**src/rtl/cdb_broadcast.sv**
```systemverilog
// cdb_broadcast: two-lane common data bus arbiter with one holding entry per FU.
// Define CDB_BYPASS_EN to let arrivals into empty holds compete in their arrival cycle.
module cdb_broadcast #(
    parameter int FU_NUM      = 5,
    parameter int PREG_NUMBER = 64,
    parameter int CDB_NUM     = 2,
    localparam int TAG_W      = $clog2(PREG_NUMBER),
    localparam int CNT_W      = $clog2(FU_NUM + 1)
) (
    input  logic                     clock,
    input  logic                     reset,
    input  logic [FU_NUM-1:0]        fu_done_i,
    input  logic [FU_NUM*TAG_W-1:0]  fu_tag_i,
    input  logic [FU_NUM*32-1:0]     fu_value_i,
    output logic [FU_NUM-1:0]        fu_ready_o,
    input  logic                     squash_i,
    output logic [CDB_NUM-1:0]       cdb_en_o,
    output logic [CDB_NUM*TAG_W-1:0] cdb_tag_o,
    output logic [CDB_NUM*32-1:0]    cdb_value_o,
    output logic [CNT_W-1:0]         pending_o
);

    localparam int PTR_W = (FU_NUM > 1) ? $clog2(FU_NUM) : 1;

    logic [FU_NUM-1:0]        hold_vld_q, hold_vld_d;
    logic [TAG_W-1:0]         hold_tag_q [FU_NUM];
    logic [TAG_W-1:0]         hold_tag_d [FU_NUM];
    logic [31:0]              hold_val_q [FU_NUM];
    logic [31:0]              hold_val_d [FU_NUM];
    logic [PTR_W-1:0]         rr_ptr_q, rr_ptr_d;
    logic [CDB_NUM-1:0]       cdb_en_q, cdb_en_d;
    logic [CDB_NUM*TAG_W-1:0] cdb_tag_q, cdb_tag_d;
    logic [CDB_NUM*32-1:0]    cdb_val_q, cdb_val_d;

    logic [FU_NUM-1:0]        cand;
    logic [FU_NUM-1:0]        grant;
    logic [FU_NUM-1:0]        ready;
    logic [FU_NUM-1:0]        xfer;
    logic [TAG_W-1:0]         cand_tag [FU_NUM];
    logic [31:0]              cand_val [FU_NUM];
    logic                     g0_vld, g1_vld;
    logic [PTR_W-1:0]         g0_idx, g1_idx, scan_idx;
    logic [CNT_W-1:0]         pend;

    function automatic logic [PTR_W-1:0] wrap_idx(
        input logic [PTR_W-1:0] base,
        input int               off
    );
        int s;
        s = int'(base) + off;
        if (s >= FU_NUM) s = s - FU_NUM;
        return PTR_W'(s);
    endfunction

    // A valid hold always wins over a fresh arrival from the same FU.
    always_comb begin
        for (int i = 0; i < FU_NUM; i++) begin
`ifdef CDB_BYPASS_EN
            cand[i] = (hold_vld_q[i] | fu_done_i[i]) & ~squash_i & ~reset;
`else
            cand[i] = hold_vld_q[i] & ~squash_i & ~reset;
`endif
            cand_tag[i] = hold_vld_q[i] ? hold_tag_q[i]
                                        : fu_tag_i[i*TAG_W +: TAG_W];
            cand_val[i] = hold_vld_q[i] ? hold_val_q[i]
                                        : fu_value_i[i*32 +: 32];
        end
    end

    always_comb begin
        g0_vld   = 1'b0;
        g1_vld   = 1'b0;
        g0_idx   = '0;
        g1_idx   = '0;
        scan_idx = '0;
        for (int k = 0; k < FU_NUM; k++) begin
            scan_idx = wrap_idx(rr_ptr_q, k);
            if (cand[scan_idx]) begin
                if (!g0_vld) begin
                    g0_vld = 1'b1;
                    g0_idx = scan_idx;
                end else if (!g1_vld) begin
                    g1_vld = 1'b1;
                    g1_idx = scan_idx;
                end
            end
        end
    end

    always_comb begin
        for (int i = 0; i < FU_NUM; i++) begin
            grant[i] = (g0_vld && (g0_idx == PTR_W'(i)))
                    || (g1_vld && (g1_idx == PTR_W'(i)));
            ready[i] = ~reset & ~squash_i & (~hold_vld_q[i] | grant[i]);
        end
        xfer = fu_done_i & ready;
    end

    assign fu_ready_o = ready;

    // A granted arrival into an empty hold went straight to the bus.
    always_comb begin
        hold_vld_d = hold_vld_q;
        hold_tag_d = hold_tag_q;
        hold_val_d = hold_val_q;
        for (int i = 0; i < FU_NUM; i++) begin
            if (squash_i) begin
                hold_vld_d[i] = 1'b0;
            end else if (xfer[i] && !(grant[i] && !hold_vld_q[i])) begin
                hold_vld_d[i] = 1'b1;
                hold_tag_d[i] = fu_tag_i[i*TAG_W +: TAG_W];
                hold_val_d[i] = fu_value_i[i*32 +: 32];
            end else if (grant[i]) begin
                hold_vld_d[i] = 1'b0;
            end
        end
    end

    always_comb begin
        cdb_en_d  = '0;
        cdb_tag_d = '0;
        cdb_val_d = '0;
        if (g0_vld) begin
            cdb_en_d[0]            = 1'b1;
            cdb_tag_d[0 +: TAG_W]  = cand_tag[g0_idx];
            cdb_val_d[0 +: 32]     = cand_val[g0_idx];
        end
        if (g1_vld) begin
            cdb_en_d[1]            = 1'b1;
            cdb_tag_d[TAG_W +: TAG_W] = cand_tag[g1_idx];
            cdb_val_d[32 +: 32]    = cand_val[g1_idx];
        end
    end

    always_comb begin
        if (g1_vld)      rr_ptr_d = wrap_idx(g1_idx, 1);
        else if (g0_vld) rr_ptr_d = wrap_idx(g0_idx, 1);
        else             rr_ptr_d = rr_ptr_q;
    end

    always_comb begin
        pend = '0;
        for (int i = 0; i < FU_NUM; i++) begin
            pend = pend + CNT_W'(hold_vld_q[i]);
        end
    end

    always_ff @(posedge clock) begin
        if (reset) begin
            hold_vld_q <= '0;
            rr_ptr_q   <= '0;
            cdb_en_q   <= '0;
            cdb_tag_q  <= '0;
            cdb_val_q  <= '0;
            for (int i = 0; i < FU_NUM; i++) begin
                hold_tag_q[i] <= '0;
                hold_val_q[i] <= '0;
            end
        end else begin
            hold_vld_q <= hold_vld_d;
            hold_tag_q <= hold_tag_d;
            hold_val_q <= hold_val_d;
            rr_ptr_q   <= rr_ptr_d;
            cdb_en_q   <= cdb_en_d;
            cdb_tag_q  <= cdb_tag_d;
            cdb_val_q  <= cdb_val_d;
        end
    end

    assign cdb_en_o    = cdb_en_q;
    assign cdb_tag_o   = cdb_tag_q;
    assign cdb_value_o = cdb_val_q;
    assign pending_o   = pend;

endmodule

```
**config.mk**
```make
export PLATFORM = asap7
export DESIGN_NAME = cdb_broadcast
export DESIGN_NICKNAME = d
export VERILOG_FILES = /design/src/rtl/cdb_broadcast.sv
export SDC_FILE = /design/constraint.sdc
export NUM_CORES = 1
export LEC_CHECK = 0
export ABC_AREA = 1
export BUFFER_PORTS_ARGS = -buffer_cell BUFx2_ASAP7_75t_R
export CAP_MARGIN = 30
export CORE_UTILIZATION = 50
export CORNER = BC
export CTS_CLUSTER_SIZE = 20
export DETAILED_ROUTE_END_ITERATION = 8
export PLACE_DENSITY = 0.83
export SETUP_SLACK_MARGIN = 10.0
export SLEW_MARGIN = 15
export SYNTH_ARGS = -nofsm -noshare
export SYNTH_HDL_FRONTEND = slang
export SYNTH_SLANG_ARGS = --single-unit
```
**constraint.sdc**
```tcl
# times in ps, capacitances in fF
create_clock -name clock -period 510 [get_ports clock]
set_input_delay 25.5 -clock clock [delete_from_list [all_inputs] [get_ports clock]]
set_output_delay 25.5 -clock clock [all_outputs]
set_load 1 [all_outputs]
```
==> metrics.txt, run 1 <==
status=finished, violations left; failing checks=negative hold slack; P_int=2940 uW; # setup viols final=0; TNS Setup=0 ps; DR WL/cell=2.68 um; vias per cell=7.76; DP Area=288 um2; NetSw=2500 uW; asr flop ratio synth=0%; diode count=0; IO buf count=around 280; endpoints failing hold=3; reg2reg path depth=18; RSZ-0062 raised after global routing=no; clock share of power=10.9%; Yosys Warn Count=1; Layout area overhead=22.6%; number of fill cells=2508; Multi-input gate area=165 um2; Hold Crit Class=in2reg; critical path class=reg2out; Tcrit/Tclk final=96.5%; Clock Skews=8.03 ps; I/O pins=284; die width=25.3 um; sequential area share after synthesis=29.8%; H-tree levels=1; fraction of layout cells with a size suffix above 1=38.3%; Sw Ratio=45.9%; Routed Wire Length=about 8300 um; Yosys top cell area share=29.8%; Via Count=23.9k; GR Util All Layers=15.1%; top cell type by total area after synthesis=DFFHQNx1; Max Slew Vio Count=0; grt ovf=0; Crit Reg-Reg Startpoint=rr_ptr_q[0]$_SDFFE_PP0P_; Synth Flop Type=DFFHQNx1; sequential cell fraction of total power=20.9%; Die Y=25.3 um; leakage power=a little under 0.2 uW; Hold Startpoint=fu_value_i[56]; Detail Route Antenna Nets=0; worst-margin pin slew=234 ps; CP endpoint kind=output port; TritonCTS Sinks=276; Hold WS=-1.68 ps; placed insts=2550; die area=638 um2; core outline area=533 um2; HPWL after DPL=5800 um; TritonCTS clock tree=done; PwrDens=16400 mW/mm2; largest net degree at the start of global routing=78; VDD IR-drop max=9.94 mV; Synth Area per Inst=approximately 0.12 um2; Layout Nets=3112; DR iter-0 viols=553; Reg-to-Reg End=cdb_value_o[16]$_SDFF_PP0_; Final GP Congestion=slightly above 0.6; maximum fanout along the worst path=34; Worst Hold End=hold_val_q[120]$_SDFFE_PP0P_; Starting Density=50.8%; total power=5450 uW; Distinct cells, synth=33; post-layout min period=492 ps; first-pass GRT wire length=12200 um; CTS root buf=BUFx8; Peak Freq=2.03 GHz; Max Cap Violations=0; Synth Instances=2224; detailed-route DRC error count=0; worst reg2reg setup slack=37 ps; Clock Pin Slew Worst Setup and Hold Paths=20 ps; later-pin clock latency in the skew report=70 ps; CTS max path bufs=3; vias in the first global route=21.8k; Logic pwr share=68.2%; crit path DAT=467 ps; placement row count=85; relative slew slack=approximately 27%; hold path cells=5; drt first pass iters=6; mapped cell area=270 um2; syn nets=2424; number of synthesized register bits=276; Req. time, crit path=485 ps; Setup crit start kind=flop; register area=80.5 um2; Final Non-Filler Cells=approximately 3.1k; CTS buffer count=17; largest cells by area after synthesis=DFFHQNx1 30%, AO21x1 10%, OAI21x1 9.8%, NOR2x1 9.7%, AOI21x1 9.6%; final core utilization=62.2%; final instance area=332 um2
[worst max-delay path by stage]
stage          slack [ps]                          end  cells after the start                startpoint
2_1_floorplan         103  hold_tag_q[22]$_SDFFE_PP0P_                     19  rr_ptr_q[0]$_SDFFE_PP0P_
3_3_place_gp           34                fu_ready_o[0]                     18  rr_ptr_q[0]$_SDFFE_PP0P_
3_5_place_dp           26                fu_ready_o[0]                     19  rr_ptr_q[2]$_SDFFE_PP0P_
4_1_cts                11                fu_ready_o[0]                     19  rr_ptr_q[2]$_SDFFE_PP0P_
5_1_grt                10                fu_ready_o[0]                     18  rr_ptr_q[0]$_SDFFE_PP0P_
6_report               18                fu_ready_o[0]                     17  rr_ptr_q[1]$_SDFFE_PP0P_
[kinds of logic after synthesis]
kind of cell,count (synthesis),synth area share [%]
fa+ha+maj,2,0.151
xor+xnor,5,0.296
flops,276,29.8
simple gates,578,22.0
compound gates,950,38.5
buf+inv,413,9.28
[registers in the layout (all words and copies together), names as in the netlist]
register / flops
hold_val_q: 160
cdb_value_o: 64
hold_tag_q: 30
cdb_tag_o: 12
hold_vld_q: 5
rr_ptr_q: 3
cdb_en_o: 2
[what timing repair did]
action                                  4_1_cts  5_1_grt
hold buffers                                487        7
endpoints found under the setup margin        2        2
gates resized for setup                      14       14
setup buffers                                10        9
hold endpoints to repair                    232        7
pin swaps                                     2        7
[cell type report]
cell class	count	area share, %
clock buffers	21	1.61
well taps	170	1.50
flip-flops and latches	276	24.3
inverters	234	3.17
repair buffers	848	19.5
clock inverters	1	0.0440
multi-input cells	1535	49.9
[metrics by stage]
step | setup slack, ps | hold WS [ps]
2_1_floorplan | 103 | 28.0
4_1_cts | 10.9 | 0.00897
5_1_grt | 9.90 | 0.0118
3_3_place_gp | 33.9 | 35.1
3_5_place_dp | 25.8 | 35.7
6_report | 17.9 | -1.68
[power groups by stage]
stage	sequential, uW	clock, uW	combinational, uW
detailed placement	1170	0	3450
global route	1140	607	3790
floorplan	1140	0	3010
finish	1140	591	3720
CTS	1140	586	3580
global placement	1170	0	3410
[cell usage in the layout, fill, tap and decap left out, drive strengths merged, types with 4 or more instances in the layout]
master and count:
AND2 90, AND3 5, AO21 323, AO22 8, AOI21 223, AOI22 26
AOI221 29, BUF 869, DFFHQN 276, INV 235, NAND2 71, NAND3 88
NOR2 315, NOR3 8, OA21 93, OA22 4, OAI21 227, OAI22 17
[synth_stat cells (4+ instances only)]
| cell type | count |
|---|---|
| BUFx2 | 136 |
| AND2x4 | 9 |
| AOI22x1 | 26 |
| AOI21x1 | 223 |
| AO22x1 | 8 |
| OAI22x1 | 17 |
| OA21x2 | 93 |
| OAI21x1 | 227 |
| AOI221x1 | 29 |
| NAND3x1 | 88 |
| AO21x1 | 323 |
| NOR2x1 | 299 |
| NAND2x1 | 63 |
| DFFHQNx1 | 276 |
| NOR3x1 | 7 |
| BUFx3 | 18 |
| NAND2x2 | 8 |
| INVx1 | 232 |
| AND2x2 | 81 |
| OA22x2 | 4 |
| NOR2x2 | 16 |
| BUFx6f | 15 |
| BUFx4f | 4 |
| AND3x1 | 5 |
[metal layers]
metal | vias up | GRT usage (%) | routed length, um
M7 | - | 0.340 | 21
M5 | 8 | 4.62 | 432
M4 | 314 | 4.69 | 1180
M6 | 4 | 0 | 3
M1 | 8796 | - | -
M3 | 2081 | 32.1 | 4140
M2 | 12700 | 31.7 | 2480
[worst max-delay path, stage by stage, from the launching register on]
cell and delay [ps]:
DFFHQNx2 56, BUFx3 24, XOR2x2 24, NOR2x1 20
INVx1 17, AO21x1 21, OAI21x1 6, AO21x2 27
INVx2 14, AOI21x1 24, NAND3x1 14, NAND2x2 16
BUFx10 24, NOR2x1 14, NAND2x1 14, AOI21x1 12
BUFx6f 23, BUFx2 25
Power figures use the tool's default switching activity.
==> run 2, diff against run 1 <==
--- a/config.mk
+++ b/config.mk
@@ -8,11 +8,13 @@
 export ABC_AREA = 1
 export BUFFER_PORTS_ARGS = -buffer_cell BUFx2_ASAP7_75t_R
 export CAP_MARGIN = 30
-export CORE_UTILIZATION = 50
+export CELL_PAD_IN_SITES_DETAIL_PLACEMENT = 0
+export CELL_PAD_IN_SITES_GLOBAL_PLACEMENT = 1
+export CORE_UTILIZATION = 46
 export CORNER = BC
 export CTS_CLUSTER_SIZE = 20
 export DETAILED_ROUTE_END_ITERATION = 8
-export PLACE_DENSITY = 0.83
+export PLACE_DENSITY = 0.94
 export SETUP_SLACK_MARGIN = 10.0
 export SLEW_MARGIN = 15
 export SYNTH_ARGS = -nofsm -noshare
==> run 2 against run 1 <==
Net effect:
- the flow still finishes with violations (negative hold slack)
- global-route usage is 1.2 points lower
- critical path depth stayed put
- clock-buffer cell count is 2 higher
- non-clock buffer count is 14 higher
- first-iteration DRC count is 20% lower
- sequential power hardly changed
- routed wire length is 0.82% lower
- critical path type unchanged
- largest cell class unchanged
- highest routed layer unchanged
==> metrics.txt, run 2 (synthesis gave the netlist of run 1 again) <==
status=finished, violations left; failing checks=negative hold slack; endpoints failing hold=2 (-1); drt first pass iters=7 (+1); diode count=0 (unchanged); worst-margin pin slew=294 ps (+60.3 ps); critical path class=reg2out; Detail Route Antenna Nets=0 (unchanged); # setup viols final=0 (unchanged); Final WS setup=20.0 ps (+2.13 ps); post-layout min period=490 ps (-2.13 ps); placed insts=2556 (+0.24%); GR Util All Layers=13.9% (-1.2 points); Die Y=26.2 um (+3.9%); Layout area overhead=23.0%; HPWL after DPL=5890 um (+1.5%); Detail Route M3 WL=4050 um (-2.3%); Max Cap Violations=0 (unchanged); reg2reg path depth=18 (unchanged); die width=26.2 um (+3.9%); M2 wire length=2640 um (+6.3%); detailed-route DRC error count=0 (unchanged); leakage power=0.197 uW (+0.22%); Layout Nets=3127 (+0.48%); Req. time, crit path=485 ps (about the same); largest net degree at the start of global routing=78 (unchanged); Final Non-Filler Cells=3110 (+0.81%); core outline area=581 um2 (+9.1%); TNS Setup=0 ps (unchanged); I/O pins=284 (unchanged); commonest non-fill, non-tap cell in the layout=BUFx2; Starting Density=46.5% (-4.2 points); IO buf count=283 (unchanged); Max Slew Vio Count=0 (unchanged); die area=689 um2 (+8.0%); Peak Freq=2.04 GHz (+0.44%); vias per cell=7.52 (-3.0%); DR iter-0 viols=442 (-20%); Clock Skews=6.25 ps (-1.78 ps); H-tree levels=1 (unchanged); Setup crit start kind=flop; Hold Crit Class=in2reg; later-pin clock latency in the skew report=68 ps (about the same); relative slew slack=8.02% (-19 points); CTS root buf=BUFx8; placement row count=89 (+4.7%); PwrDens=16500 mW/mm2 (+0.54%); Clock Pin Slew Worst Setup and Hold Paths=21 ps (about the same); CTS buffer count=18 (+1); Routed Wire Length=8200 um (-0.82%); TritonCTS Sinks=276 (unchanged); Biggest register=hold_val_q; M4 wire length=1110 um (-5.9%); CTS max path bufs=3 (unchanged); maximum fanout along the worst path=20 (-41%); Hold WS=-1.26 ps (+0.419 ps); max FFs per register=160 (unchanged); CP endpoint kind=output port; TritonCTS clock tree=done; grt ovf=0 (unchanged); VDD IR-drop max=8.81 mV (-11%); DP Area=287 um2 (-0.27%); vias in the first global route=21.9k (+0.45%); Via Count=23.4k (-2.3%); RSZ-0062 raised after global routing=yes; first-pass GRT wire length=12100 um (-0.53%); fraction of layout cells with a size suffix above 1=38.3% (+0.085 points); crit path DAT=464 ps (-2 ps); most frequent cells in the layout=795 x BUFx2, 321 x AO21x1, 297 x NOR2x1; final instance area=333 um2 (+0.30%); pre-CTS WS=35.3 ps (+9.57 ps); DR WL/cell=2.64 um (-1.6%); hold path cells=5 (unchanged); Tcrit/Tclk final=96.1% (-0.42 points); Final GP Congestion=0.667 (+8.0%)
==> run 2: power breakdown <==
group | internal (uW) | switching (uW)
clock network | 332 | 312
registers | 1080 | 59.8
logic | 1560 | 2150
==> run 2: layer usage <==
metal | share of wire, % | up-vias | track usage [%]
M6 | 0.085 | 2 | 0
M4 | 14 | 282 | 5.32
M2 | 32 | 12500 | 29.3
M5 | 4.7 | 4 | 4.08
M1 | - | 8828 | -
M3 | 49 | 1786 | 28.7
M7 | 0.098 | - | 0.129
==> run 2: per-stage QoR <==
| stage | util (%) | power (uW) |
|---|---|---|
| 3_5_place_dp | 49.3 | 4650 |
| 5_1_grt | 57.2 | 5610 |
| 4_1_cts | 57.0 | 5410 |
| 6_report | 57.2 | 5490 |
| 3_3_place_gp | 49.3 | 4630 |
| 2_1_floorplan | - | 4150 |
==> run 2: area by class of cell <==
type	instances	area [um2]
fillers	2859	249
flip-flops and latches	276	80.5
clock buffers	23	6.04
inverters	234	10.4
multi-input cells	1535	165
well taps	178	5.19
clock inverters	2	0.496
repair buffers	862	64.7
==> run 2: worst paths after layout <==
check	start	slack, ps	to
worst max register to register	rr_ptr_q[0]$_SDFFE_PP0P_	34	hold_val_q[7]$_SDFFE_PP0P_
worst min-delay path	fu_value_i[130]	-1	hold_val_q[2]$_SDFFE_PP0P_
worst min register to register	hold_val_q[8]$_SDFFE_PP0P_	36	hold_val_q[8]$_SDFFE_PP0P_
worst max-delay path	rr_ptr_q[0]$_SDFFE_PP0P_	20	fu_ready_o[0]
==> run 2: what timing repair did <==
item,4_1_cts,5_1_grt
setup buffers,13,4
hold endpoints to repair,242,5
gates cloned,0,1
hold buffers,506,5
resized for setup,9,5
pin swaps,2,2
setup endpoints to repair,2,2
==> run 2: worst max-delay path: stages (launching register included) <==
cell and delay, ps:
DFFHQNx2 54, INVx1 22, AO21x2 33, NAND2x1 24
NOR2x1 16, INVx1 12, AOI21x1 10, OAI21x1 26
OAI21x1 29, NOR2x2 18, AOI21x1 11, OAI21x1 15
BUFx3 27, NOR2x1 12, NAND2x1 16, AOI21x1 13
BUFx12 27, BUFx2 20
==> run 3, diff against run 2 <==
--- a/config.mk
+++ b/config.mk
@@ -10,11 +10,13 @@
 export CAP_MARGIN = 30
 export CELL_PAD_IN_SITES_DETAIL_PLACEMENT = 0
 export CELL_PAD_IN_SITES_GLOBAL_PLACEMENT = 1
+export CORE_MARGIN = 1
 export CORE_UTILIZATION = 46
 export CORNER = BC
 export CTS_CLUSTER_SIZE = 20
 export DETAILED_ROUTE_END_ITERATION = 8
 export PLACE_DENSITY = 0.94
+export REMOVE_ABC_BUFFERS = 1
 export SETUP_SLACK_MARGIN = 10.0
 export SLEW_MARGIN = 15
 export SYNTH_ARGS = -nofsm -noshare
==> run 3 against run 2 <==
Net effect:
- the flow now finishes without violations
- cell count rose by 1.1%
- clock-buffer cell count rose by 2
- via count rose by 2.1%
- first-iteration DRC count fell by 13%
- core utilization rose by 0.64 points
- hold slack improved by 3.3 ps
- worst setup slack improved by 3.6 ps
- final area rose by 1.1%
- clock skew rose by 3.2 ps
- total power rose by 2.0%
- critical path type unchanged
==> metrics.txt, run 3 (synthesis gave the netlist of run 1 again) <==
Max Slew Vio Count=0 (unchanged); DR iter-0 viols=383 (-13%); critical path class=reg2out; IO buf count=283 (unchanged); RSZ-0062 raised after global routing=no; Clock Pin Slew Worst Setup and Hold Paths=21 ps (about the same); Via Count=23.9k (+2.1%); max FFs per register=160 (unchanged); DR WL/cell=2.60 um (-1.4%); die width=26.2 um (unchanged); relative slew slack=30.0% (+22 points); Biggest register=hold_val_q; Peak Freq=2.06 GHz (+0.73%); CTS max path bufs=3 (unchanged); Detail Route Antenna Nets=0 (unchanged); GR Util All Layers=13.9% (+0.016 points); Req. time, crit path=485 ps (about the same); Final GP Congestion=0.595 (-11%); vias in the first global route=22.3k (+2.2%); commonest non-fill, non-tap cell in the layout=BUFx2; TritonCTS Sinks=276 (unchanged); diode count=0 (unchanged); final instance area=336 um2 (+1.1%); Die Y=26.2 um (unchanged); Layout Nets=3161 (+1.1%); endpoints failing hold=0 (-2); die area=689 um2 (unchanged); placed insts=2576 (+0.78%); grt ovf=0 (unchanged); vias per cell=7.59 (+0.95%); pre-CTS WS=12.5 ps (-22.9 ps); Max Cap Violations=0 (unchanged); DP Area=289 um2 (+0.67%); detailed-route DRC error count=0 (unchanged); Hold Crit Class=in2reg; number of fill cells=2780 (-2.8%); worst-margin pin slew=224 ps (-70.2 ps); post-layout min period=486 ps (-3.56 ps); first-pass GRT wire length=12200 um (+0.98%); Routed Wire Length=8170 um (-0.28%); M4 wire length=1050 um (-5.3%); TNS Setup=0 ps (unchanged); fraction of layout cells with a size suffix above 1=39.2% (+0.86 points); largest net degree at the start of global routing=78 (unchanged); most frequent cells in the layout=805 x BUFx2, 321 x AO21x1, 299 x NOR2x1; Final Non-Filler Cells=3145 (+1.1%); # setup viols final=0 (unchanged); M2 wire length=2820 um (+6.8%); Clock Skews=9.44 ps (+3.19 ps); I/O pins=284 (unchanged); Detail Route M3 WL=4030 um (-0.42%); Final WS setup=23.6 ps (+3.56 ps); status=finished, final reports clean; Layout area overhead=24.3%; TritonCTS clock tree=done; maximum fanout along the worst path=21 (+5.0%); core outline area=581 um2 (unchanged); HPWL after DPL=5370 um (-8.8%); CP endpoint kind=output port; PwrDens=16700 mW/mm2 (+0.86%); Tcrit/Tclk final=95.4% (-0.70 points); crit path DAT=461 ps (-4 ps); drt first pass iters=6 (-1); VDD IR-drop max=13.5 mV (+53%); H-tree levels=1 (unchanged); CTS buffer count=18 (unchanged); placement row count=89 (unchanged); Starting Density=46.5% (unchanged); total power=5600 uW (+2.0%); Setup crit start kind=flop; leakage power=0.201 uW (+1.8%); later-pin clock latency in the skew report=70 ps (+2 ps); CTS root buf=BUFx8
==> run 3: cell types whose count changed in the layout (fill, tap and decap cells not counted), sizes merged <==
cell	previous run	this run
BUF	885	921
INV	235	234
==> run 3: worst paths after layout <==
path / start / endpoint / slack [ps] / cells past startpoint
hold / removal: fu_value_i[76] / hold_val_q[76]$_SDFFE_PP0P_ / 2 / 5
setup reg to reg: rr_ptr_q[2]$_SDFFE_PP0P_ / cdb_value_o[60]$_SDFF_PP0_ / 27 / 19
setup / recovery: rr_ptr_q[1]$_SDFFE_PP0P_ / fu_ready_o[0] / 24 / 20
hold reg to reg: hold_val_q[22]$_SDFFE_PP0P_ / hold_val_q[22]$_SDFFE_PP0P_ / 35 / 1
==> run 3: timing repair <==
item,in CTS,in global routing
gates resized for setup,9,5
hold buffers,514,6
setup buffers,14,8
gates cloned,0,0
pin swaps,5,8
endpoints found under the hold margin,269,5
setup endpoints to repair,11,1
==> run 3: worst max-delay path: stages (launching register included) <==
cell and delay (ps):
DFFHQNx2 54, BUFx3 17, NOR2x1 10, NOR2x1 20, INVx1 16, NAND2x1 14
NOR2x1 13, OAI21x1 23, NOR2x1 23, BUFx3 20, NAND2x1 9, OAI21x1 11
NAND2x1 12, NAND2x1 11, NAND2x2 12, BUFx4f 22, NOR2x1 14, NAND2x1 13
AOI21x1 12, BUFx10 26, BUFx2 23
==> run 3: power by group <==
part	switching, uW	internal, uW	total (uW)	leakage [uW]
clock network	311	355	666	0.00654
logic	2210	1600	3800	0.149
registers	53.6	1080	1130	0.0452
==> run 3: area by class of cell <==
class	count	area, um2	area share, %
Inverter	234	10.5	3.12
Sequential cell	276	80.6	24.0
Tap cell	178	5.19	1.54
Clock buffer	25	6.46	1.92
Timing Repair Buffer	896	68.1	20.2
Clock inverter	1	0.379	0.113
Multi-Input combinational cell	1535	165	49.1
==> run 3: routing by layer <==
| metal | share of wire [%] | track usage (%) |
|---|---|---|
| M7 | 0 | 0 |
| M6 | 0 | 0 |
| M5 | 3.3 | 2.97 |
| M4 | 13 | 3.26 |
| M3 | 49 | 29.3 |
| M2 | 34 | 31.6 |
==> run 3: per-stage QoR <==
stage          hold WS (ps)  util (%)
5_1_grt              0.0495      57.8
6_report               2.08      57.8
3_3_place_gp           35.1      49.6
4_1_cts              0.0362      57.6
3_5_place_dp           35.5      49.7
2_1_floorplan          20.2         -
